The PDK used here is ASAP7 with modified .lib files: the timing, capacitance and power values were changed, while the .lef, .gds and wire RC files are unchanged. All results below are for the modified .lib, and differ from what the original PDK gives.

<file path="src/rtl/voq_out_rr_scheduler_if.sv">
// ---------------------------------------------------------------------------
// voq_out_rr_scheduler_if
// Bundles the request/length/ready inputs and the read-strobe outputs of one
// output-port scheduler.
//   req_in     : per-input "VOQ holds a complete packet for this output"
//   length_in  : packed head-packet lengths, slice i = [i*WIDTH_LENGTH +: WIDTH_LENGTH]
//   ready_in   : downstream accepts one word this cycle
//   rd_en_out  : one-hot read strobe to the granted VOQ
//   sel_out    : index of the granted input (meaningful while busy_out)
//   busy_out   : packet transfer in progress
//   sop_out    : strobe carries the first word of the packet
//   eop_out    : strobe carries the last word of the packet
// Modports: master = VOQ/transmit side, slave = scheduler.
// ---------------------------------------------------------------------------
interface voq_out_rr_scheduler_if #(
    parameter int PORT_NUB     = 4,
    parameter int WIDTH_LENGTH = 8,
    parameter int WIDTH_SEL    = $clog2(PORT_NUB)
);
    logic [PORT_NUB-1:0]              req_in;
    logic [PORT_NUB*WIDTH_LENGTH-1:0] length_in;
    logic                             ready_in;
    logic [PORT_NUB-1:0]              rd_en_out;
    logic [WIDTH_SEL-1:0]             sel_out;
    logic                             busy_out;
    logic                             sop_out;
    logic                             eop_out;

    modport master (
        output req_in, length_in, ready_in,
        input  rd_en_out, sel_out, busy_out, sop_out, eop_out
    );

    modport slave (
        input  req_in, length_in, ready_in,
        output rd_en_out, sel_out, busy_out, sop_out, eop_out
    );
endinterface

</file>
<file path="src/rtl/voq_out_rr_scheduler.sv">
// ---------------------------------------------------------------------------
// voq_out_rr_scheduler
// Per-output-port packet scheduler. Grants one requesting VOQ at a time in
// round-robin order and then issues one read strobe per ready cycle until the
// head packet (length taken at grant time) is drained.
// Ports:
//   clk   : system clock, rising edge
//   rst   : asynchronous active-high reset
//   i_bus : voq_out_rr_scheduler_if.slave (requests, lengths, ready in;
//           rd_en/sel/busy/sop/eop out)
// Optional feature: define SCHED_BACK2BACK_EN to re-arbitrate on the eop
// strobe and start the next packet without an IDLE bubble cycle.
// ---------------------------------------------------------------------------
module voq_out_rr_scheduler #(
    parameter int PORT_NUB     = 4,
    parameter int WIDTH_LENGTH = 8,
    parameter int WIDTH_SEL    = $clog2(PORT_NUB)
) (
    input  logic                      clk,
    input  logic                      rst,
    voq_out_rr_scheduler_if.slave     i_bus
);

    typedef enum logic {
        IDLE = 1'b0,
        XFER = 1'b1
    } state_t;

    localparam logic [WIDTH_SEL-1:0] LAST_PORT = WIDTH_SEL'(PORT_NUB - 1);

    state_t                  r_state;
    logic [WIDTH_SEL-1:0]    r_ptr;
    logic [WIDTH_SEL-1:0]    r_sel;
    logic [WIDTH_LENGTH-1:0] r_remaining;
    logic                    r_first;

    logic [PORT_NUB-1:0]     w_reqMask;
    logic                    w_found;
    logic [WIDTH_SEL-1:0]    w_winner;
    logic [WIDTH_LENGTH-1:0] w_headLen;
    logic [WIDTH_LENGTH-1:0] w_loadRem;
    logic [WIDTH_SEL-1:0]    w_nextPtr;
    logic                    w_strobe;
    logic                    w_lastWord;
    logic [PORT_NUB-1:0]     w_rdEn;

    // Round-robin search starting at r_ptr. While a packet is in flight the
    // current owner is masked out, so the back-to-back re-arbitration on the
    // eop strobe never re-grants the input that just finished. r_ptr already
    // points one past the current owner, which is the "updated" pointer.
    always_comb begin
        int idx;
        idx       = 0;
        w_found   = 1'b0;
        w_winner  = '0;
        w_reqMask = i_bus.req_in;
        if (r_state == XFER) begin
            w_reqMask[r_sel] = 1'b0;
        end
        for (int k = 0; k < PORT_NUB; k++) begin
            idx = int'(r_ptr) + k;
            if (idx >= PORT_NUB) begin
                idx = idx - PORT_NUB;
            end
            if (!w_found && w_reqMask[idx]) begin
                w_found  = 1'b1;
                w_winner = WIDTH_SEL'(idx);
            end
        end
    end

    // A zero-length head packet is still moved as a single word.
    assign w_headLen = i_bus.length_in[int'(w_winner)*WIDTH_LENGTH +: WIDTH_LENGTH];
    assign w_loadRem = (w_headLen == '0) ? '0 : w_headLen - WIDTH_LENGTH'(1);
    assign w_nextPtr = (w_winner == LAST_PORT) ? '0 : w_winner + WIDTH_SEL'(1);

    assign w_strobe   = (r_state == XFER) && i_bus.ready_in;
    assign w_lastWord = (r_remaining == '0);

    // Read strobe is combinational from registered state and ready so that the
    // VOQ sees it in the same cycle downstream accepts the word.
    always_comb begin
        w_rdEn = '0;
        if (w_strobe) begin
            w_rdEn[r_sel] = 1'b1;
        end
    end

    assign i_bus.rd_en_out = w_rdEn;
    assign i_bus.sel_out   = r_sel;
    assign i_bus.busy_out  = (r_state == XFER);
    assign i_bus.sop_out   = w_strobe && r_first;
    assign i_bus.eop_out   = w_strobe && w_lastWord;

    // Grant/transfer state machine. Requests and lengths only matter at the
    // moment of a grant; a stall (ready low) holds everything.
    always_ff @(posedge clk or posedge rst) begin
        if (rst) begin
            r_state     <= IDLE;
            r_ptr       <= '0;
            r_sel       <= '0;
            r_remaining <= '0;
            r_first     <= 1'b0;
        end else begin
            case (r_state)
                IDLE: begin
                    if (w_found) begin
                        r_sel       <= w_winner;
                        r_remaining <= w_loadRem;
                        r_first     <= 1'b1;
                        r_ptr       <= w_nextPtr;
                        r_state     <= XFER;
                    end
                end
                XFER: begin
                    if (w_strobe) begin
                        r_first <= 1'b0;
                        if (!w_lastWord) begin
                            r_remaining <= r_remaining - WIDTH_LENGTH'(1);
                        end else begin
`ifdef SCHED_BACK2BACK_EN
                            if (w_found) begin
                                r_sel       <= w_winner;
                                r_remaining <= w_loadRem;
                                r_first     <= 1'b1;
                                r_ptr       <= w_nextPtr;
                            end else begin
                                r_state <= IDLE;
                            end
`else
                            r_state <= IDLE;
`endif
                        end
                    end
                end
                default: r_state <= IDLE;
            endcase
        end
    end

endmodule

</file>
<file path="src/flat_wrapper.sv">
// flat-port wrapper written by rule: the top's interface ports become plain ports
module voq_out_rr_scheduler_flat 
#(
    parameter int PORT_NUB     = 4,
    parameter int WIDTH_LENGTH = 8,
    parameter int WIDTH_SEL    = $clog2(PORT_NUB)
)
  (clk, rst, i_bus_req_in, i_bus_length_in, i_bus_ready_in, i_bus_rd_en_out, i_bus_sel_out, i_bus_busy_out, i_bus_sop_out, i_bus_eop_out);
  voq_out_rr_scheduler_if #(.PORT_NUB(PORT_NUB), .WIDTH_LENGTH(WIDTH_LENGTH), .WIDTH_SEL(WIDTH_SEL)) i_bus_i ();
  input  logic clk;
  input  logic rst;
  input wire logic [$bits(i_bus_i.req_in)-1:0] i_bus_req_in;
  input wire logic [$bits(i_bus_i.length_in)-1:0] i_bus_length_in;
  input wire logic [$bits(i_bus_i.ready_in)-1:0] i_bus_ready_in;
  output wire logic [$bits(i_bus_i.rd_en_out)-1:0] i_bus_rd_en_out;
  output wire logic [$bits(i_bus_i.sel_out)-1:0] i_bus_sel_out;
  output wire logic [$bits(i_bus_i.busy_out)-1:0] i_bus_busy_out;
  output wire logic [$bits(i_bus_i.sop_out)-1:0] i_bus_sop_out;
  output wire logic [$bits(i_bus_i.eop_out)-1:0] i_bus_eop_out;
  assign i_bus_i.req_in = i_bus_req_in;
  assign i_bus_i.length_in = i_bus_length_in;
  assign i_bus_i.ready_in = i_bus_ready_in;
  assign i_bus_rd_en_out = i_bus_i.rd_en_out;
  assign i_bus_sel_out = i_bus_i.sel_out;
  assign i_bus_busy_out = i_bus_i.busy_out;
  assign i_bus_sop_out = i_bus_i.sop_out;
  assign i_bus_eop_out = i_bus_i.eop_out;
  voq_out_rr_scheduler #(.PORT_NUB(PORT_NUB), .WIDTH_LENGTH(WIDTH_LENGTH), .WIDTH_SEL(WIDTH_SEL)) u_core (.clk(clk), .rst(rst), .i_bus(i_bus_i));
endmodule
</file>
<file path="config.mk">
export PLATFORM = asap7
export DESIGN_NAME = voq_out_rr_scheduler_flat
export DESIGN_NICKNAME = d
export VERILOG_FILES = /design/src/rtl/voq_out_rr_scheduler_if.sv /design/src/rtl/voq_out_rr_scheduler.sv /design/src/flat_wrapper.sv
export SDC_FILE = /design/constraint.sdc
export NUM_CORES = 1
export LEC_CHECK = 0
export BUFFER_PORTS_ARGS = -buffer_cell BUFx2_ASAP7_75t_R
export CORE_UTILIZATION = 45
export CORNER = TC
export CTS_BUF_LIST = BUFx16f_ASAP7_75t_R
export DETAILED_ROUTE_END_ITERATION = 8
export PLACE_DENSITY = 0.7
export SLEW_MARGIN = 5
export SYNTH_ARGS = -nofsm -noshare
export SYNTH_HDL_FRONTEND = slang
export SYNTH_SLANG_ARGS = --single-unit
export TC_NLDM_LIB_FILES = /design/modified/asap7sc7p5t_AO_RVT_TT_nldm_211120.lib /design/modified/asap7sc7p5t_INVBUF_RVT_TT_nldm_220122.lib /design/modified/asap7sc7p5t_OA_RVT_TT_nldm_211120.lib /design/modified/asap7sc7p5t_SIMPLE_RVT_TT_nldm_211120.lib /design/modified/asap7sc7p5t_SEQ_RVT_TT_nldm_220123.lib
</file>
<file path="constraint.sdc">
# times in ps, capacitances in fF
create_clock -name clk -period 1890 [get_ports clk]
set_clock_uncertainty 10 [all_clocks]
set_input_delay 94.5 -clock clk [delete_from_list [all_inputs] [get_ports clk]]
set_output_delay 94.5 -clock clk [all_outputs]
set_load 1 [all_outputs]
</file>
<file path="asap7_excerpts/config.mk">
# Some lines of asap7/config.mk
# A value set with ?= is a default, which the design's own settings replace.
export DONT_USE_CELLS          = *x1p*_ASAP7* *xp*_ASAP7*
export DONT_USE_CELLS          += SDF* ICG*
export IO_PLACER_H             ?= M4
export IO_PLACER_V             ?= M5
export PLACE_DENSITY ?= 0.60
export MIN_ROUTING_LAYER       ?= M2
export MIN_CLK_ROUTING_LAYER   ?= M4
export MAX_ROUTING_LAYER       ?= M7
</file>
<file path="asap7_excerpts/tech.lef">
# Some lines of asap7/lef/asap7_tech_1x_201209.lef
LAYER M1
  TYPE ROUTING ;
  DIRECTION VERTICAL ;
  PITCH 0.036 ;
  WIDTH 0.018 ;
END M1
LAYER M2
  TYPE ROUTING ;
  DIRECTION HORIZONTAL ;
  WIDTH 0.018 ;
  PITCH 0.045 0.036 ;
END M2
LAYER M3
  TYPE ROUTING ;
  DIRECTION VERTICAL ;
  PITCH 0.036 ;
  WIDTH 0.018 ;
END M3
LAYER M4
  TYPE ROUTING ;
  DIRECTION HORIZONTAL ;
  PITCH 0.048 ;
  WIDTH 0.024 ;
END M4
LAYER M5
  TYPE ROUTING ;
  DIRECTION VERTICAL ;
  PITCH 0.048 ;
  WIDTH 0.024 ;
END M5
LAYER M6
  TYPE ROUTING ;
  DIRECTION HORIZONTAL ;
  PITCH 0.064 ;
  WIDTH 0.032 ;
END M6
LAYER M7
  TYPE ROUTING ;
  DIRECTION VERTICAL ;
  PITCH 0.064 ;
  WIDTH 0.032 ;
  TYPE ROUTING ;
  DIRECTION VERTICAL ;
END M7
# Some lines of asap7/lef/asap7sc7p5t_28_R_1x_220121a.lef
SITE asap7sc7p5t
  CLASS CORE ;
  SIZE 0.054 BY 0.270 ;
END asap7sc7p5t
</file>
<file path="asap7_excerpts/setRC.tcl">
# Some lines of asap7/setRC.tcl
# Resistance in kohm and capacitance in fF, per um of wire. Final timing uses extracted values instead.
set_layer_rc -layer M2 -resistance 4.62311E-02 -capacitance 1.84542E-01
set_layer_rc -layer M3 -resistance 3.63251E-02 -capacitance 1.53955E-01
set_layer_rc -layer M4 -resistance 2.03083E-02 -capacitance 1.89434E-01
set_layer_rc -layer M5 -resistance 1.93005E-02 -capacitance 1.71593E-01
set_layer_rc -layer M6 -resistance 1.18619E-02 -capacitance 1.76146E-01
set_layer_rc -layer M7 -resistance 1.25311E-02 -capacitance 1.47030E-01
set_wire_rc -signal -resistance 3.23151E-02 -capacitance 1.73323E-01
set_wire_rc -clock -resistance 5.13971E-02 -capacitance 1.44549E-01
</file>
<file path="asap7_excerpts/modified/cells.lib">
/* modified .lib: these are not the original PDK's values */
/* An excerpt, not the whole library; the values are the modified ones that the flow read. It holds,
   for a selection of cell families, the type with the most instances after synthesis of run 1. Some
   cells of the worst setup path after synthesis of run 1 are included. Delay tables are given for
   some arcs of that path, cut to the rows and columns near its slews and loads. Where several
   tables fit an arc's edges, the slowest sets its delay; tables that set no delay on this path are
   left out. Further tables are examples, with their first few index points only. Units and nominal
   conditions, the same in each file, are given once. Other cells, attributes and tables are
   omitted. */
/* /design/modified/asap7sc7p5t_AO_RVT_TT_nldm_211120.lib (modified) */
library (asap7sc7p5t_AO_RVT_TT_nldm_211120) {
  delay_model : table_lookup;
  capacitive_load_unit (1,ff);
  leakage_power_unit : "1pW";
  time_unit : "1ps";
  voltage_unit : "1V";
  nom_voltage : 0.7;
  lu_table_template (delay_template_7x7_x1) {
    variable_1 : input_net_transition;
    variable_2 : total_output_net_capacitance;
  }
  power_lut_template (power_template_7x7_x1) {
    variable_1 : input_transition_time;
    variable_2 : total_output_net_capacitance;
  }
  cell (AO211x2_ASAP7_75t_R) {
    area : 0.23328;
    leakage_power () {
      value : 411.205;
    }
    pin (Y) {
      direction : output;
      function : "(A1 * A2) + (B) + (C)";
      timing () {
        related_pin : "B";
        timing_sense : positive_unate;
        timing_type : combinational;
        when : "(A1 * !A2 * !C)";
        cell_rise (delay_template_7x7_x1) {
          index_1 ("10, 20, 40, 80");
          index_2 ("1.44, 2.88");
          values ( \
            "35.3102, 40.5757", \
            "40.2117, 45.4686", \
            "49.4412, 54.6958", \
            "63.5224, 69.0916" \
          );
        }
      }
      internal_power () {
        related_pin : "C";
        when : "(!A1 * !A2 * !B)";
        rise_power (power_template_7x7_x1) {
          index_1 ("5, 10");
          index_2 ("1.44, 2.88");
          values ( \
            "0.202752, 0.213503", \
            "0.192835, 0.203286" \
          );
        }
      }
    }
    pin (A1) {
      direction : input;
      capacitance : 1.05844;
    }
    pin (A2) {
      direction : input;
      capacitance : 0.997296;
    }
    pin (B) {
      direction : input;
      capacitance : 0.959557;
    }
    pin (C) {
      direction : input;
      capacitance : 1.00605;
    }
  }
}
/* /design/modified/asap7sc7p5t_INVBUF_RVT_TT_nldm_220122.lib (modified) */
library (asap7sc7p5t_INVBUF_RVT_TT_nldm_211120) {
  lu_table_template (delay_template_7x7_x1) {
    variable_1 : input_net_transition;
    variable_2 : total_output_net_capacitance;
  }
  cell (BUFx2_ASAP7_75t_R) {
    area : 0.0729;
    leakage_power () {
      value : 244.203;
    }
    pin (Y) {
      direction : output;
      function : "A";
    }
    pin (A) {
      direction : input;
      capacitance : 0.78539;
    }
  }
  cell (BUFx3_ASAP7_75t_R) {
    area : 0.08748;
    pin (Y) {
      direction : output;
      function : "A";
      timing () {
        related_pin : "A";
        timing_sense : positive_unate;
        timing_type : combinational;
        cell_fall (delay_template_7x7_x1) {
          index_1 ("80, 160");
          index_2 ("5.76, 11.52");
          values ( \
            "37.3181, 43.2749", \
            "47.9865, 54.1734" \
          );
        }
      }
    }
    pin (A) {
      direction : input;
      capacitance : 0.925497;
    }
  }
  cell (INVx1_ASAP7_75t_R) {
    area : 0.04374;
    leakage_power () {
      value : 90.5511;
    }
    pin (Y) {
      direction : output;
      function : "!A";
      timing () {
        related_pin : "A";
        timing_sense : negative_unate;
        timing_type : combinational;
        cell_rise (delay_template_7x7_x1) {
          index_1 ("5, 10, 20");
          index_2 ("0.72, 1.44");
          values ( \
            "7.39065, 10.5301", \
            "9.30832, 12.429", \
            "12.4047, 16.3374" \
          );
        }
      }
    }
    pin (A) {
      direction : input;
      capacitance : 0.663323;
    }
  }
}
/* /design/modified/asap7sc7p5t_OA_RVT_TT_nldm_211120.lib (modified) */
library (asap7sc7p5t_OA_RVT_TT_nldm_211120) {
  lu_table_template (delay_template_7x7_x1) {
    variable_1 : input_net_transition;
    variable_2 : total_output_net_capacitance;
  }
  power_lut_template (power_template_7x7_x1) {
    variable_1 : input_transition_time;
    variable_2 : total_output_net_capacitance;
  }
  cell (OA211x2_ASAP7_75t_R) {
    area : 0.11664;
    leakage_power () {
      value : 282.034;
    }
    pin (Y) {
      direction : output;
      function : "(A1 * B * C) + (A2 * B * C)";
      internal_power () {
        related_pin : "C";
        when : "(!A1 * A2 * B)";
        rise_power (power_template_7x7_x1) {
          index_1 ("5, 10, 20");
          index_2 ("1.44, 2.88");
          values ( \
            "0.14961, 0.154524", \
            "0.148043, 0.153068", \
            "0.146927, 0.151566" \
          );
        }
      }
    }
    pin (A1) {
      direction : input;
      capacitance : 0.488092;
    }
    pin (A2) {
      direction : input;
      capacitance : 0.516908;
    }
    pin (B) {
      direction : input;
      capacitance : 0.393812;
    }
    pin (C) {
      direction : input;
      capacitance : 0.404454;
    }
  }
  cell (OA22x2_ASAP7_75t_R) {
    area : 0.1458;
    pin (Y) {
      direction : output;
      function : "(A1 * B1) + (A1 * B2) + (A2 * B1) + (A2 * B2)";
      timing () {
        related_pin : "B2";
        timing_sense : positive_unate;
        timing_type : combinational;
        when : "(A1 * !A2 * !B1)";
        cell_fall (delay_template_7x7_x1) {
          index_1 ("10, 20");
          index_2 ("1.44, 2.88");
          values ( \
            "35.5017, 40.2528", \
            "39.6092, 44.3501" \
          );
        }
      }
    }
    pin (A1) {
      direction : input;
      capacitance : 0.547235;
    }
    pin (A2) {
      direction : input;
      capacitance : 0.585863;
    }
    pin (B1) {
      direction : input;
      capacitance : 0.500152;
    }
    pin (B2) {
      direction : input;
      capacitance : 0.554659;
    }
  }
}
/* /design/modified/asap7sc7p5t_SIMPLE_RVT_TT_nldm_211120.lib (modified) */
library (asap7sc7p5t_SIMPLE_RVT_TT_nldm_211120) {
  lu_table_template (delay_template_7x7_x1) {
    variable_1 : input_net_transition;
    variable_2 : total_output_net_capacitance;
  }
  cell (AND3x1_ASAP7_75t_R) {
    area : 0.08748;
    leakage_power () {
      value : 230.74;
    }
    pin (Y) {
      direction : output;
      function : "(A * B * C)";
      timing () {
        related_pin : "A";
        timing_sense : positive_unate;
        timing_type : combinational;
        cell_rise (delay_template_7x7_x1) {
          index_1 ("5, 10, 20");
          index_2 ("0.72, 1.44");
          values ( \
            "24.3126, 28.511", \
            "25.7509, 30.0019", \
            "28.9323, 33.061" \
          );
        }
      }
    }
    pin (A) {
      direction : input;
      capacitance : 0.743091;
    }
    pin (B) {
      direction : input;
      capacitance : 0.696799;
    }
    pin (C) {
      direction : input;
      capacitance : 0.695885;
    }
  }
  cell (NAND2x1_ASAP7_75t_R) {
    area : 0.08748;
    leakage_power () {
      value : 140.503;
    }
    pin (Y) {
      direction : output;
      function : "(!A) + (!B)";
      timing () {
        related_pin : "A";
        timing_sense : negative_unate;
        timing_type : combinational;
        cell_rise (delay_template_7x7_x1) {
          index_1 ("5, 10, 20");
          index_2 ("0.72, 1.44");
          values ( \
            "15.0468, 19.3449", \
            "17.5341, 21.9733", \
            "22.8385, 27.194" \
          );
        }
      }
    }
    pin (A) {
      direction : input;
      capacitance : 1.16842;
    }
    pin (B) {
      direction : input;
      capacitance : 1.16859;
    }
  }
  cell (NOR2x1_ASAP7_75t_R) {
    area : 0.08748;
    leakage_power () {
      value : 146.892;
    }
    pin (Y) {
      direction : output;
      function : "(!A * !B)";
      timing () {
        related_pin : "A";
        timing_sense : negative_unate;
        timing_type : combinational;
        cell_rise (delay_template_7x7_x1) {
          index_1 ("5, 10, 20");
          index_2 ("0.72, 1.44");
          values ( \
            "7.50189, 9.76969", \
            "8.71725, 11.003", \
            "10.6469, 13.1903" \
          );
        }
      }
    }
    pin (A) {
      direction : input;
      capacitance : 1.51205;
    }
    pin (B) {
      direction : input;
      capacitance : 1.53594;
    }
  }
  cell (OR3x1_ASAP7_75t_R) {
    area : 0.08748;
    leakage_power () {
      value : 119.532;
    }
    pin (Y) {
      direction : output;
      function : "(A) + (B) + (C)";
    }
    pin (A) {
      direction : input;
      capacitance : 0.66249;
    }
    pin (B) {
      direction : input;
      capacitance : 0.619429;
    }
    pin (C) {
      direction : input;
      capacitance : 0.61975;
    }
  }
  cell (OR4x2_ASAP7_75t_R) {
    area : 0.11664;
    pin (Y) {
      direction : output;
      function : "(A) + (B) + (C) + (D)";
      timing () {
        related_pin : "C";
        timing_sense : positive_unate;
        timing_type : combinational;
        cell_fall (delay_template_7x7_x1) {
          index_1 ("10, 20, 40, 80");
          index_2 ("2.88, 5.76");
          values ( \
            "70.7847, 81.1388", \
            "73.5668, 83.9565", \
            "78.9586, 89.3235", \
            "88.8979, 99.4834" \
          );
        }
      }
    }
    pin (A) {
      direction : input;
      capacitance : 0.665562;
    }
    pin (B) {
      direction : input;
      capacitance : 0.617766;
    }
    pin (C) {
      direction : input;
      capacitance : 0.614123;
    }
    pin (D) {
      direction : input;
      capacitance : 0.633627;
    }
  }
  cell (TIEHIx1_ASAP7_75t_R) {
    area : 0.04374;
    leakage_power () {
      value : 1.90273;
    }
    pin (H) {
      direction : output;
      function : "1";
    }
  }
  cell (XNOR2x2_ASAP7_75t_R) {
    area : 0.16038;
    leakage_power () {
      value : 316.96;
    }
    pin (Y) {
      direction : output;
      function : "(A * B) + (!A * !B)";
    }
    pin (A) {
      direction : input;
      capacitance : 1.3909;
    }
    pin (B) {
      direction : input;
      capacitance : 1.3447;
    }
  }
  cell (XOR2x2_ASAP7_75t_R) {
    area : 0.16038;
    pin (Y) {
      direction : output;
      function : "(A * !B) + (!A * B)";
      timing () {
        related_pin : "B";
        timing_sense : negative_unate;
        timing_type : combinational;
        when : "A";
        cell_rise (delay_template_7x7_x1) {
          index_1 ("40, 80, 160");
          index_2 ("1.44, 2.88");
          values ( \
            "59.7535, 65.0361", \
            "71.2422, 76.4318", \
            "87.6063, 92.8319" \
          );
        }
      }
    }
    pin (A) {
      direction : input;
      capacitance : 1.3168;
    }
    pin (B) {
      direction : input;
      capacitance : 1.39;
    }
  }
}
/* /design/modified/asap7sc7p5t_SEQ_RVT_TT_nldm_220123.lib (modified) */
library (asap7sc7p5t_SEQ_RVT_TT_nldm_220123) {
  lu_table_template (delay_template_7x7) {
    variable_1 : input_net_transition;
    variable_2 : total_output_net_capacitance;
  }
  power_lut_template (passive_power_template_7x1) {
    variable_1 : input_transition_time;
  }
  cell (DFFASRHQNx1_ASAP7_75t_R) {
    area : 0.37908;
    leakage_power () {
      value : 493.429;
    }
    pin (QN) {
      direction : output;
      function : "IQN";
      timing () {
        related_pin : "CLK";
        timing_sense : non_unate;
        timing_type : rising_edge;
        cell_fall (delay_template_7x7) {
          index_1 ("5, 10");
          index_2 ("5.76, 11.52");
          values ( \
            "63.7098, 80.7854", \
            "65.0759, 82.1553" \
          );
        }
      }
    }
    pin (CLK) {
      direction : input;
      capacitance : 0.481415;
      internal_power () {
        when : "(!D * !RESETN * !SETN * !QN)";
        rise_power (passive_power_template_7x1) {
          index_1 ("5, 10");
          values ( \
            "0.280365, 0.277313" \
          );
        }
      }
    }
    pin (D) {
      direction : input;
      capacitance : 0.584146;
    }
    pin (RESETN) {
      direction : input;
      capacitance : 0.769382;
    }
    pin (SETN) {
      direction : input;
      capacitance : 1.12263;
    }
    ff (IQN,IQNN) {
      clear : "!SETN";
      clocked_on : "CLK";
      next_state : "!D";
      preset : "!RESETN";
    }
  }
}
</file>
# results with the modified .lib
### Word level (Yosys, flattened, before mapping)

Cells that the tools add are included.

| storage, ports and cells | value |
|---|---|
| word-level logic and storage cells | 89 |
| input bits | 39 |
| flip-flop bits (word level) | 14 |
| output and inout bits | 9 |

| cells by class | value |
|---|---|
| $add $sub $neg | 10 |
| reduce and logical (&&, ||, !) cells | 15 |
| muxes and demuxes | 41 |
| eq/ne operators | 4 |
| magnitude comparators | 10 |
| shift operators | 1 |
| bitwise operators | 3 |

Operator list:

| kind | number |
|---|---|
| 32-bit by 4-bit less-than comparator with 1-bit output, second input constant | 4 |
| 32-bit 2-to-1 mux | 4 |
| 32-bit by 4-bit >= comparator with 1-bit output, second input constant | 3 |
| 32-bit by 4-bit subtractor with 32-bit output, second input constant | 3 |
| 8-bit 2-to-1 mux | 4 |
| 32-bit by 6-bit variable part select with 8-bit output | 1 |
| 1-bit 2-to-1 mux | 18 |
| 8-bit logical NOT | 2 |
| 8-bit one-hot mux with 2 select lines | 1 |
| 8-bit by 1-bit subtractor with 8-bit output, second input constant | 2 |
| 2-bit 2-to-1 mux | 5 |
| 1-bit binary-select mux with 2-bit select | 4 |
| 4-bit 2-to-1 mux | 2 |
| 1-bit logical AND | 7 |
| 2-bit by 2-bit adder with 3-bit output, second input constant | 2 |
| 4-bit bitwise AND | 1 |
| 2-bit inequality test, second input constant | 2 |
| 4-bit inverter | 1 |
| 1-bit one-hot mux with 2 select lines | 2 |
| 2-bit AND reduction | 2 |
| 2-bit by 3-bit subtractor with 4-bit output, second input constant | 1 |
| 2-bit by 1-bit adder with 3-bit output, second input constant | 1 |
| 2-bit by 3-bit >= comparator with 1-bit output, second input constant | 1 |
| 1-bit logical NOT | 3 |
| 8 further kinds | 8 |

### Longest topological paths before layout

Gate-level depths: netlist of run 1.

| logic depth | value |
|---|---|
| depth after elaboration | 25 |
| mapped depth | 14 |
| mapped depth without buffers | 10 |

### Worst setup path after synthesis of run 1

No wires, ideal clock.

| timing path | value |
|---|---|
| path kind | register to register |
| start | register u_core.r_sel[0], in the netlist u_core.i_bus.sel_out[0] |
| end | register u_core.r_remaining[3] |
| arrival | 619.9 ps |
| path buffers | 1 |
| cell stages (with the launch flop) | 12 |
| path slack | 1,253.3 ps |
| cell sequence | DFFASRHQNx1 > XOR2x2 > AO221x2 > AO211x2 > AO32x2 > OAI21x1 > BUFx3 > AO211x2 > AO22x1 > OR4x2 > OA211x2 > OA22x2 |

| on the way | value |
|---|---|
| word-level cells in the longest chain between the ends | 25 |
| elaborated cells on any way between the ends | 42 |
| those cells by class | add/sub (1); order compare (2); eq/ne (1); shift (1); mux (26); bitwise (2); reduce/logical (9) |

RTL lines:

| what | line | RTL |
|---|---|---|
| start: declaration | voq_out_rr_scheduler.sv:33 | `logic [WIDTH_SEL-1:0] r_sel;` |
| start signal: assignment | voq_out_rr_scheduler.sv:108 | `r_sel <= w_winner;` |
| 2-bit by 3-bit less-than comparator with 1-bit output (implied by the code) or 2-bit by 1-bit >= comparator with 1-bit output (tied branches) | voq_out_rr_scheduler.sv:58 | `w_reqMask[r_sel] = 1'b0;` |
| 1-bit logical AND (implied by the code) | voq_out_rr_scheduler.sv:58 |  |
| 1-bit 2-to-1 mux (implied by the code) | voq_out_rr_scheduler.sv:58 |  |
| 1-bit demux with 2-bit select * | voq_out_rr_scheduler.sv:58 |  |
| 4-bit inverter (no source line) * | -- |  |
| 4-bit bitwise AND (no source line) * | -- |  |
| 4-bit 2-to-1 mux * | voq_out_rr_scheduler.sv:57 | `if (r_state == XFER) begin` |
| 1-bit binary-select mux with 2-bit select | voq_out_rr_scheduler.sv:65 | `if (!w_found && w_reqMask[idx]) begin` |
| [... 9 more ...] | -- |  |
| 1-bit logical NOT | voq_out_rr_scheduler.sv:65 |  |
| 1-bit logical AND | voq_out_rr_scheduler.sv:65 |  |
| 2-bit 2-to-1 mux | voq_out_rr_scheduler.sv:65 |  |
| 32-bit by 6-bit variable part select with 8-bit output | voq_out_rr_scheduler.sv:73 | `assign w_headLen = i_bus.length_in[int'(w_winner)*WIDTH_LENGTH +: WIDTH_LENGTH];` |
| 8-bit by 1-bit subtractor with 8-bit output or 8-bit logical NOT (tied branches) | voq_out_rr_scheduler.sv:74 | `assign w_loadRem = (w_headLen == '0) ? '0 : w_headLen - WIDTH_LENGTH'(1);` |
| 8-bit 2-to-1 mux | voq_out_rr_scheduler.sv:74 |  |
| 8-bit 2-to-1 mux | voq_out_rr_scheduler.sv:107 | `if (w_found) begin` |
| 8-bit one-hot mux with 2 select lines | voq_out_rr_scheduler.sv:105 | `case (r_state)` |
| end signal: assignment | voq_out_rr_scheduler.sv:109 | `r_remaining <= w_loadRem;` |
| end signal: assignment | voq_out_rr_scheduler.sv:119 | `r_remaining <= r_remaining - WIDTH_LENGTH'(1);` |
| end: declaration | voq_out_rr_scheduler.sv:34 | `logic [WIDTH_LENGTH-1:0] r_remaining;` |

Mark *: on every way between the ends. The rest lies on a longest branch, timed or not. The select of a mux whose other input is x is not followed.
A chain may end at the register's enable or synchronous reset.

### Worst setup path after layout of run 1

| timing path | value |
|---|---|
| start | register u_core.r_ptr[0] |
| end | register u_core.r_remaining[3] |

| on the way | value |
|---|---|
| word-level cells in the longest chain between the ends | 20 |
| elaborated cells on any way between the ends | 49 |
| those cells by class | add/sub (8); order compare (4); eq/ne (1); shift (1); mux (27); reduce/logical (8) |

RTL lines:

| what | line | RTL |
|---|---|---|
| start: declaration | voq_out_rr_scheduler.sv:32 | `logic [WIDTH_SEL-1:0] r_ptr;` |
| start signal: assignment | voq_out_rr_scheduler.sv:111 | `r_ptr <= w_nextPtr;` |
| branches (longest 20 deep; another with 32-bit by 4-bit subtractor with 32-bit output) | -- |  |

Several ways; the timed one is not identified. The select of a mux whose other input is x is not followed.

### The excerpt's cells in the synthesized netlist of run 1

Instances and area:

| library cell | number | total area (um^2) |
|---|---|---|
| OA211x2 | 21 | 2.449 |
| INVx1 | 20 | 0.875 |
| AO211x2 | 17 | 3.966 |
| AND3x1 | 16 | 1.400 |
| DFFASRHQNx1 | 14 | 5.307 |
| NOR2x1 | 10 | 0.875 |
| BUFx2 | 9 | 0.656 |
| OR3x1 | 7 | 0.612 |
| NAND2x1 | 6 | 0.525 |
| XNOR2x2 | 5 | 0.802 |
| XOR2x2 | 2 | 0.321 |
| OA22x2 | 2 | 0.292 |
| BUFx3 | 2 | 0.175 |
| OR4x2 | 1 | 0.117 |
| TIEHIx1 | 1 | 0.044 |
| types not in the excerpt (22) | 63 | 6.969 |
| all cells | 196 | 25.384 |

### Slew, load and delay along the worst setup path after synthesis of run 1

No wires, ideal clock.

| launch | value |
|---|---|
| path kind | register to register |
| clock arrival at the launching flip-flop | 0.0 ps |

Arc by arc:

| library cell | timing arc | edges | slew at the input (ps) | fanout | load (fF) | arc delay (ps) | output arrival (ps) |
|---|---|---|---|---|---|---|---|
| DFFASRHQNx1 | CLK to QN | rise to fall | 0.0 | 6 | 6.19 | 63.6 | 63.6 |
| XOR2x2 | B to Y | fall to rise | 46.7 | 3 | 1.91 | 63.4 | 127.0 |
| AO221x2 | B1 to Y | rise to rise | 21.0 | 3 | 2.27 | 51.1 | 178.2 |
| AO211x2 | B to Y | rise to rise | 27.2 | 1 | 0.49 | 40.0 | 218.2 |
| AO32x2 | A2 to Y | rise to rise | 13.4 | 8 | 4.46 | 54.6 | 272.8 |
| OAI21x1 | B to Y | rise to fall | 40.9 | 9 | 8.90 | 56.2 | 329.0 |
| BUFx3 | A to Y | fall to fall | 80.7 | 10 | 10.69 | 42.5 | 371.5 |
| AO211x2 | A2 to Y | fall to fall | 26.0 | 2 | 1.05 | 39.7 | 411.2 |
| AO22x1 | B1 to Y | fall to fall | 16.3 | 2 | 1.23 | 44.0 | 455.2 |
| OR4x2 | C to Y | fall to fall | 21.1 | 5 | 3.09 | 74.6 | 529.9 |
| OA211x2 | B to Y | fall to fall | 32.7 | 1 | 0.55 | 54.8 | 584.7 |
| OA22x2 | B2 to Y | fall to fall | 16.2 | 1 | 0.58 | 35.2 | 619.9 |

| at the end point | value |
|---|---|
| arrival | 619.9 ps |
| required time | 1,873.2 ps |
| path slack | 1,253.3 ps |

# results with the modified .lib
==> results of run 1 <==
-- cells in the final DEF (no fill, tap or decap), types with 3 or more instances in the layout --
| master | count |
|---|---|
| NAND2x1 | 6 |
| AND2x2 | 10 |
| AO22x1 | 3 |
| XNOR2x2 | 5 |
| AO21x1 | 15 |
| OA21x2 | 4 |
| INVx1 | 21 |
| AND3x1 | 16 |
| BUFx2 | 47 |
| AO211x2 | 17 |
| OAI21x1 | 4 |
| DFFASRHQNx1 | 14 |
| OR3x1 | 7 |
| OA211x2 | 21 |
| NOR2x1 | 10 |
| AO32x1 | 3 |
| AOI21x1 | 7 |
| TIEHIx1 | 14 |
| BUFx16f | 3 |
-- through the flow --
step           cell area [µm²]  hold slack, ps  worst slack, ps  instances  total power [mW]
3_5_place_dp              30.0            44.2             1095        298            0.0265
5_1_grt                   31.0            47.2             1068        302            0.0409
6_report                  31.0            43.6             1094        302            0.0399
4_1_cts                   31.0            44.1             1096        302            0.0400
2_1_floorplan             26.0            42.1             1253        209            0.0243
3_3_place_gp              30.0            43.6             1106        298            0.0264
-- critical path: cells and delay by family, from the launching register on --
family | cells | cell delay, ps
AO/OA/AOI/OAI | 7 | 490
XOR/XNOR | 1 | 65
flip-flops | 1 | 97
AND/OR/NAND/NOR | 2 | 109
-- report_power, final --
part           internal [mW]  leakage, nW  switching, mW
clock                0.00911         2.79        0.00432
combinational        0.00832         37.3        0.00664
sequential           0.00987         4.43        0.00157
total                 0.0273         44.5         0.0125
-- flip-flops by register name, summed over array words and instances (netlist names) --
| signal | count |
|---|---|
| u_core.r_ptr | 2 |
| u_core.r_first | 1 |
| u_core.i_bus.busy_out | 1 |
| u_core.r_remaining | 8 |
| u_core.i_bus.sel_out | 2 |
-- path summary, 6_finish.rpt --
kind                                          to  slack, ps  cells after the start
min in group asynchronous         u_core.r_first         90                      2
max in group asynchronous  u_core.r_remaining[5]       1758                      2
hold reg to reg                   u_core.r_first         44                      1
setup reg to reg           u_core.r_remaining[3]       1094                     10
hold / removal                    u_core.r_first         44                      1
setup / recovery           u_core.r_remaining[3]       1094                     10
-- final cells by class --
cell class	instances	area share, %
timing repair buffer	47	11.1
multi-input combinational	148	58.5
clock buffer	3	3.11
clock inverter	1	0.141
tie	14	1.98
inverter	21	3.01
tap	54	5.08
sequential	14	17.1
-- cells by family after synthesis --
kind of cell | after synthesis
xor gates and xnor gates | 8
other | 1
AOI/OAI and AO/OA | 85
buffers and inverters | 33
and+or+nand+nor | 55
DFF | 14
-- metal layers --
metal | up-vias | track usage, % | part of all wire [%]
M7 | - | 0 | 0
M4 | 31 | 2.16 | 8.9
M5 | 0 | 2.88 | 6.4
M1 | 822 | - | -
M2 | 1047 | 14.5 | 39
M6 | 0 | 0 | 0
M3 | 118 | 12.8 | 46
==> impl_metrics.tcl, run 1 <==
set metrics [dict create \
    postCtsSetupBuffers 0 \
    syn_to_final_growth_pct 22.1 \
    antenna_cells 0 \
    chipWidth_um 9.51 \
    critPathSlowestCell "OAI21x1" \
    coreArea_um2 54.3 \
    grt_overflow 0 \
    yosys_register_bits 14 \
    min_path_type "reg2reg" \
    drv_cap 0 \
    synth_comb_area_leader "compound AO/OA/AOI/OAI gates" \
    grt_max_degree 19 \
    cts_buffers 3 \
    async_flop_share_pct 100 \
    tritoncts "done" \
    synth_compound_area_share_pct 46.9 \
    fin_crit_sh_pct 42.1 \
    clockBufferDepth 2 \
    maxClockFrequency_ghz 1.26 \
    yosysWarnings 1 \
    slew_viol_final 0 \
    cp_cell_sequence "XNOR2x1, OR3x1, OA211x2, OA211x2, OAI21x1, AO211x2, AO22x2, OR4x2, OA211x2, OA22x2" \
    critPathCaptureType "flip-flop" \
    rows 27 \
    arrival_ps 800 \
    cts-htree-levels 1 \
    initial_utilization_pct 46.7 \
    vdd_drop_max_mv 0.378 \
    syn_avg_cell_area_um2 0.130 \
    reg2reg_from "u_core.r_ptr[0]" \
    crit_type "reg2reg" \
    cts_hold_buf 0 \
    drt_wl_total_um 482 \
    nFillCells 313 \
    synth-simple-area-share_pct 19.4 \
    portBuffers 47 \
    multi_input_area_um2 18.1 \
    synth_flop_cell "DFFASRHQNx1" \
    clkTransAtPathRegs_ps 8 \
    yosysTopAreaCell "DFFASRHQNx1" \
    drive_gt1_share_pct 48.0 \
    clk_latency_ps 32 \
    drt-m2-wl_um 188 \
    grt_pass1_wl_um 799 \
    start_kind "flip-flop" \
    seqCellArea_um2 5.31 \
    syn_area_um2 25.4 \
    synthCells 196 \
    yosysMostFrequentCell "OA211x2" \
    gp_congestion 0.513 \
    final-setup-viol-count 0 \
    clock-root-buffer "BUFx16f" \
    finalSetupTns_ps 0 \
    fin_util_pct 57.0 \
    yosys.area_share.xor_xnor_pct 5.11 \
    synth.top_cells.by_count "21 x OA211x2, 20 x INVx1, 17 x AO211x2" \
    drt_iter0_drc 46 \
    cts.sinks 14 \
    crit_required_ps 1894 \
    leakagePower_nw 44.5 \
    io_pins 48 \
    cts_resized 0 \
    crit_path_start "u_core.r_ptr[0]" \
    drtAntennaViolNets 0 \
    die_h_um 9.51 \
    rsz0062_at_grt "false" \
    vias_per_cell 6.68 \
    netlist.area_leader.share_pct 20.9 \
    hpwlAfterDp_um 397 \
    min_from "u_core.r_first" \
    path_max_fanout 18 \
    vias 2018 \
    layout.nets 288 \
    wl_per_cell_um 1.60 \
    drt_pass1_iterations 4 \
    yosysSeqAreaShare_pct 20.9 \
    slowest_delay_ps 135 \
    fin_crit_ps 796 \
    grt_pass1_vias 1951 \
    die_area_um2 90.4 \
    drc 0 \
    final_hold_viol_count 0 \
    synthAdderAreaFrac_pct 0 \
    slew_headroom_pct 23.7 \
    p_per_area_nw_per_um2 1290 \
    wl_m3_um 220 \
    track_usage_pct 6.62 \
    synth_area_leaders "DFFASRHQNx1 21%, AO211x2 16%, OA211x2 9.6%" \
    crit_path_frequent_cell "OA211x2" \
    tightest_slew_ps 244 \
    status "completed" \
    ys_types 37 \
    wl_m4_um 43 \
]
Power figures use the tool's default switching activity.
==> run 2, diff against run 1 <==
--- a/config.mk
+++ b/config.mk
@@ -5,12 +5,13 @@
 export SDC_FILE = /design/constraint.sdc
 export NUM_CORES = 1
 export LEC_CHECK = 0
+export ABC_AREA = 1
 export BUFFER_PORTS_ARGS = -buffer_cell BUFx2_ASAP7_75t_R
 export CORE_UTILIZATION = 45
 export CORNER = TC
 export CTS_BUF_LIST = BUFx16f_ASAP7_75t_R
 export DETAILED_ROUTE_END_ITERATION = 8
-export PLACE_DENSITY = 0.7
+export PLACE_DENSITY = 0.71
 export SLEW_MARGIN = 5
 export SYNTH_ARGS = -nofsm -noshare
 export SYNTH_HDL_FRONTEND = slang
==> constraint.sdc (replaced) <==
# times in ps, capacitances in fF
create_clock -name clk -period 725 [get_ports clk]
set_clock_uncertainty 10 [all_clocks]
set_input_delay 36.25 -clock clk [delete_from_list [all_inputs] [get_ports clk]]
set_output_delay 36.25 -clock clk [all_outputs]
set_load 1 [all_outputs]
# results with the modified .lib
==> run 2 against run 1 <==
  * Sequential share of layout area shrank 3.2 points
  * Cell count grew 34%
  * Sequential cell count stayed put
  * Synthesized cell count grew 45%
  * Total power grew to 5.4 times the previous value
==> impl_metrics.tcl, run 2 <==
set metrics [dict create \
    cts_buffers 3 \
    die_area_um2 109 \
    cts-htree-levels 1 \
    netlist.area_leader.share_pct 25.2 \
    io_pins 48 \
    clock-root-buffer "BUFx16f" \
    drt_pass1_iterations 3 \
    fin_crit_ps 633 \
    clockBufferDepth 2 \
    dpl.cell_count 401 \
    start_kind "flip-flop" \
    yosys_register_bits 14 \
    drt_wl_total_um 524 \
    grt_pass1_vias 2249 \
    tightest_slew_ps 185 \
    yosysMostFrequentCell "NOR2x1" \
    arrival_ps 640 \
    yosysWarnings 1 \
    vdd_drop_max_mv 1.47 \
    synth.top_cells.by_count "92 x NOR2x1, 50 x INVx1, 42 x NOR3x1" \
    initial_utilization_pct 47.2 \
    holdWs_ps 29.7 \
    postCtsSetupBuffers 0 \
    syn_to_final_growth_pct 19.3 \
    portBuffers 47 \
    clk_latency_ps 32 \
    coreArea_um2 67.8 \
    async_flop_share_pct 100 \
    fin_cells 405 \
    wl_per_cell_um 1.29 \
    min_path_type "in2async" \
    synth_area_leaders "NOR2x1 25%, NOR3x1 21%, DFFASRHQNx1 17%" \
    fin_crit_sh_pct 87.4 \
    maxClockFrequency_ghz 1.58 \
    crit_type "reg2reg" \
    final_hold_viol_count 0 \
    slew_headroom_pct 42.2 \
    grt_max_degree 18 \
    grt_overflow 0 \
    rsz0062_at_grt "false" \
    crit_required_ps 731 \
    finalSetupTns_ps 0 \
    hpwlAfterDp_um 464 \
    final.setup.worst_slack_ps 91.7 \
    clkTransAtPathRegs_ps 8 \
    p_per_area_nw_per_um2 5670 \
    antenna_cells 0 \
    drive_gt1_share_pct 27.2 \
    yosysTopAreaCell "NOR2x1" \
    vias 2244 \
    total_power_mw 0.216 \
    slew_viol_final 0 \
    largest_reg_flops 8 \
    nFillCells 392 \
    vias_per_cell 5.54 \
    final_cell_mix "92 x NOR2x1, 51 x INVx1, 47 x BUFx2, 42 x NOR3x1" \
    die_h_um 10.4 \
    chipWidth_um 10.4 \
    drtAntennaViolNets 0 \
    final-setup-viol-count 0 \
    cts_hold_buf 0 \
    critPathCaptureType "flip-flop" \
    track_usage_pct 6.27 \
    syn_area_um2 32.0 \
    grt_pass1_wl_um 933 \
    ys_types 27 \
    tritoncts "done" \
    drt_iter0_drc 29 \
    leakagePower_nw 46.6 \
    cts_resized 0 \
    status "completed" \
    yosysSeqAreaShare_pct 16.6 \
    gp_congestion 0.517 \
    drv_cap 0 \
    synthCells 284 \
    path_max_fanout 17 \
    top_register "u_core.r_remaining" \
    syn_avg_cell_area_um2 0.113 \
    layout_commonest_cell "NOR2x1" \
    layout.nets 385 \
    synth_flop_cell "DFFASRHQNx1" \
    drc 0 \
    cts.sinks 14 \
    post-place-ws_ps 94.4 \
    rows 30 \
]
## run 2: critical path, stage by stage, from the launching register on
cell         delay, ps
DFFASRHQNx1         91
INVx3               60
NOR3x1              33
NOR2x1              21
NOR2x1              19
NOR2x1              15
NOR2x1              11
NOR2x1              16
NOR2x2              16
NOR2x2              50
INVx3               36
NOR2x1              19
NOR3x1              18
NOR2x2              23
NOR3x1              23
NAND2x2             32
OAI21x1             58
NOR2x1              25
NOR2x1              15
NOR2x1              10
## run 2: report_power, final
group / switching (mW) / leakage [nW] / internal (mW)
Clock: 0.0114 / 2.79 / 0.0237
Sequential: 0.00751 / 4.48 / 0.0269
Combinational: 0.0970 / 39.3 / 0.0498
## run 2: routing by layer
metal	global-route usage, %	routed length [µm]	up-vias
M5	2.61	35	0
M2	13.9	208	1130
M4	1.55	35	33
M6	0	0	0
M1	-	-	979
M3	12.4	244	102
M7	0	0	-
## run 2: worst paths after layout
path | from | end | slack [ps] | cells after the start
max | u_core.r_ptr[0] | u_core.r_remaining[1] | 92 | 19
min | rst | u_core.r_first | 30 | 2
max reg2reg | u_core.r_ptr[0] | u_core.r_remaining[1] | 92 | 19
min reg2reg | u_core.r_first | u_core.r_first | 44 | 1
max in group asynchronous | rst | u_core.r_remaining[0] | 653 | 2
min in group clk | i_bus_ready_in | u_core.r_first | 42 | 4
## run 2: area by class of cell
| cell class | instances | area [µm²] | share of cell area [%] |
|---|---|---|---|
| inverter | 56 | 2.60 | 6.80 |
| timing repair buffer | 51 | 3.78 | 9.89 |
| clock buffer | 3 | 0.962 | 2.52 |
| tie | 14 | 0.612 | 1.60 |
| tap | 60 | 1.75 | 4.58 |
| sequential | 14 | 5.31 | 13.9 |
| multi-input combinational | 206 | 23.1 | 60.6 |
| clock inverter | 1 | 0.0437 | 0.115 |
## run 2: per-stage QoR
step           area, µm²  util, %
3_3_place_gp        37.2     54.8
3_5_place_dp        37.2     54.8
5_1_grt             38.2     56.3
2_1_floorplan       32.6        -
4_1_cts             38.2     56.3
6_report            38.2     56.3
## run 2: cell families (layout without fill, tap and decap cells)
logic type                Yosys count  in the layout  synth area share [%]
other                               1             14                 0.137
DFF                                14             14                  16.6
AOI/OAI and AO/OA                  27             27                  9.43
buffers and inverters              63            111                  11.0
xor gates and xnor gates            4              4                  2.01
and+or+nand+nor                   175            175                  60.8
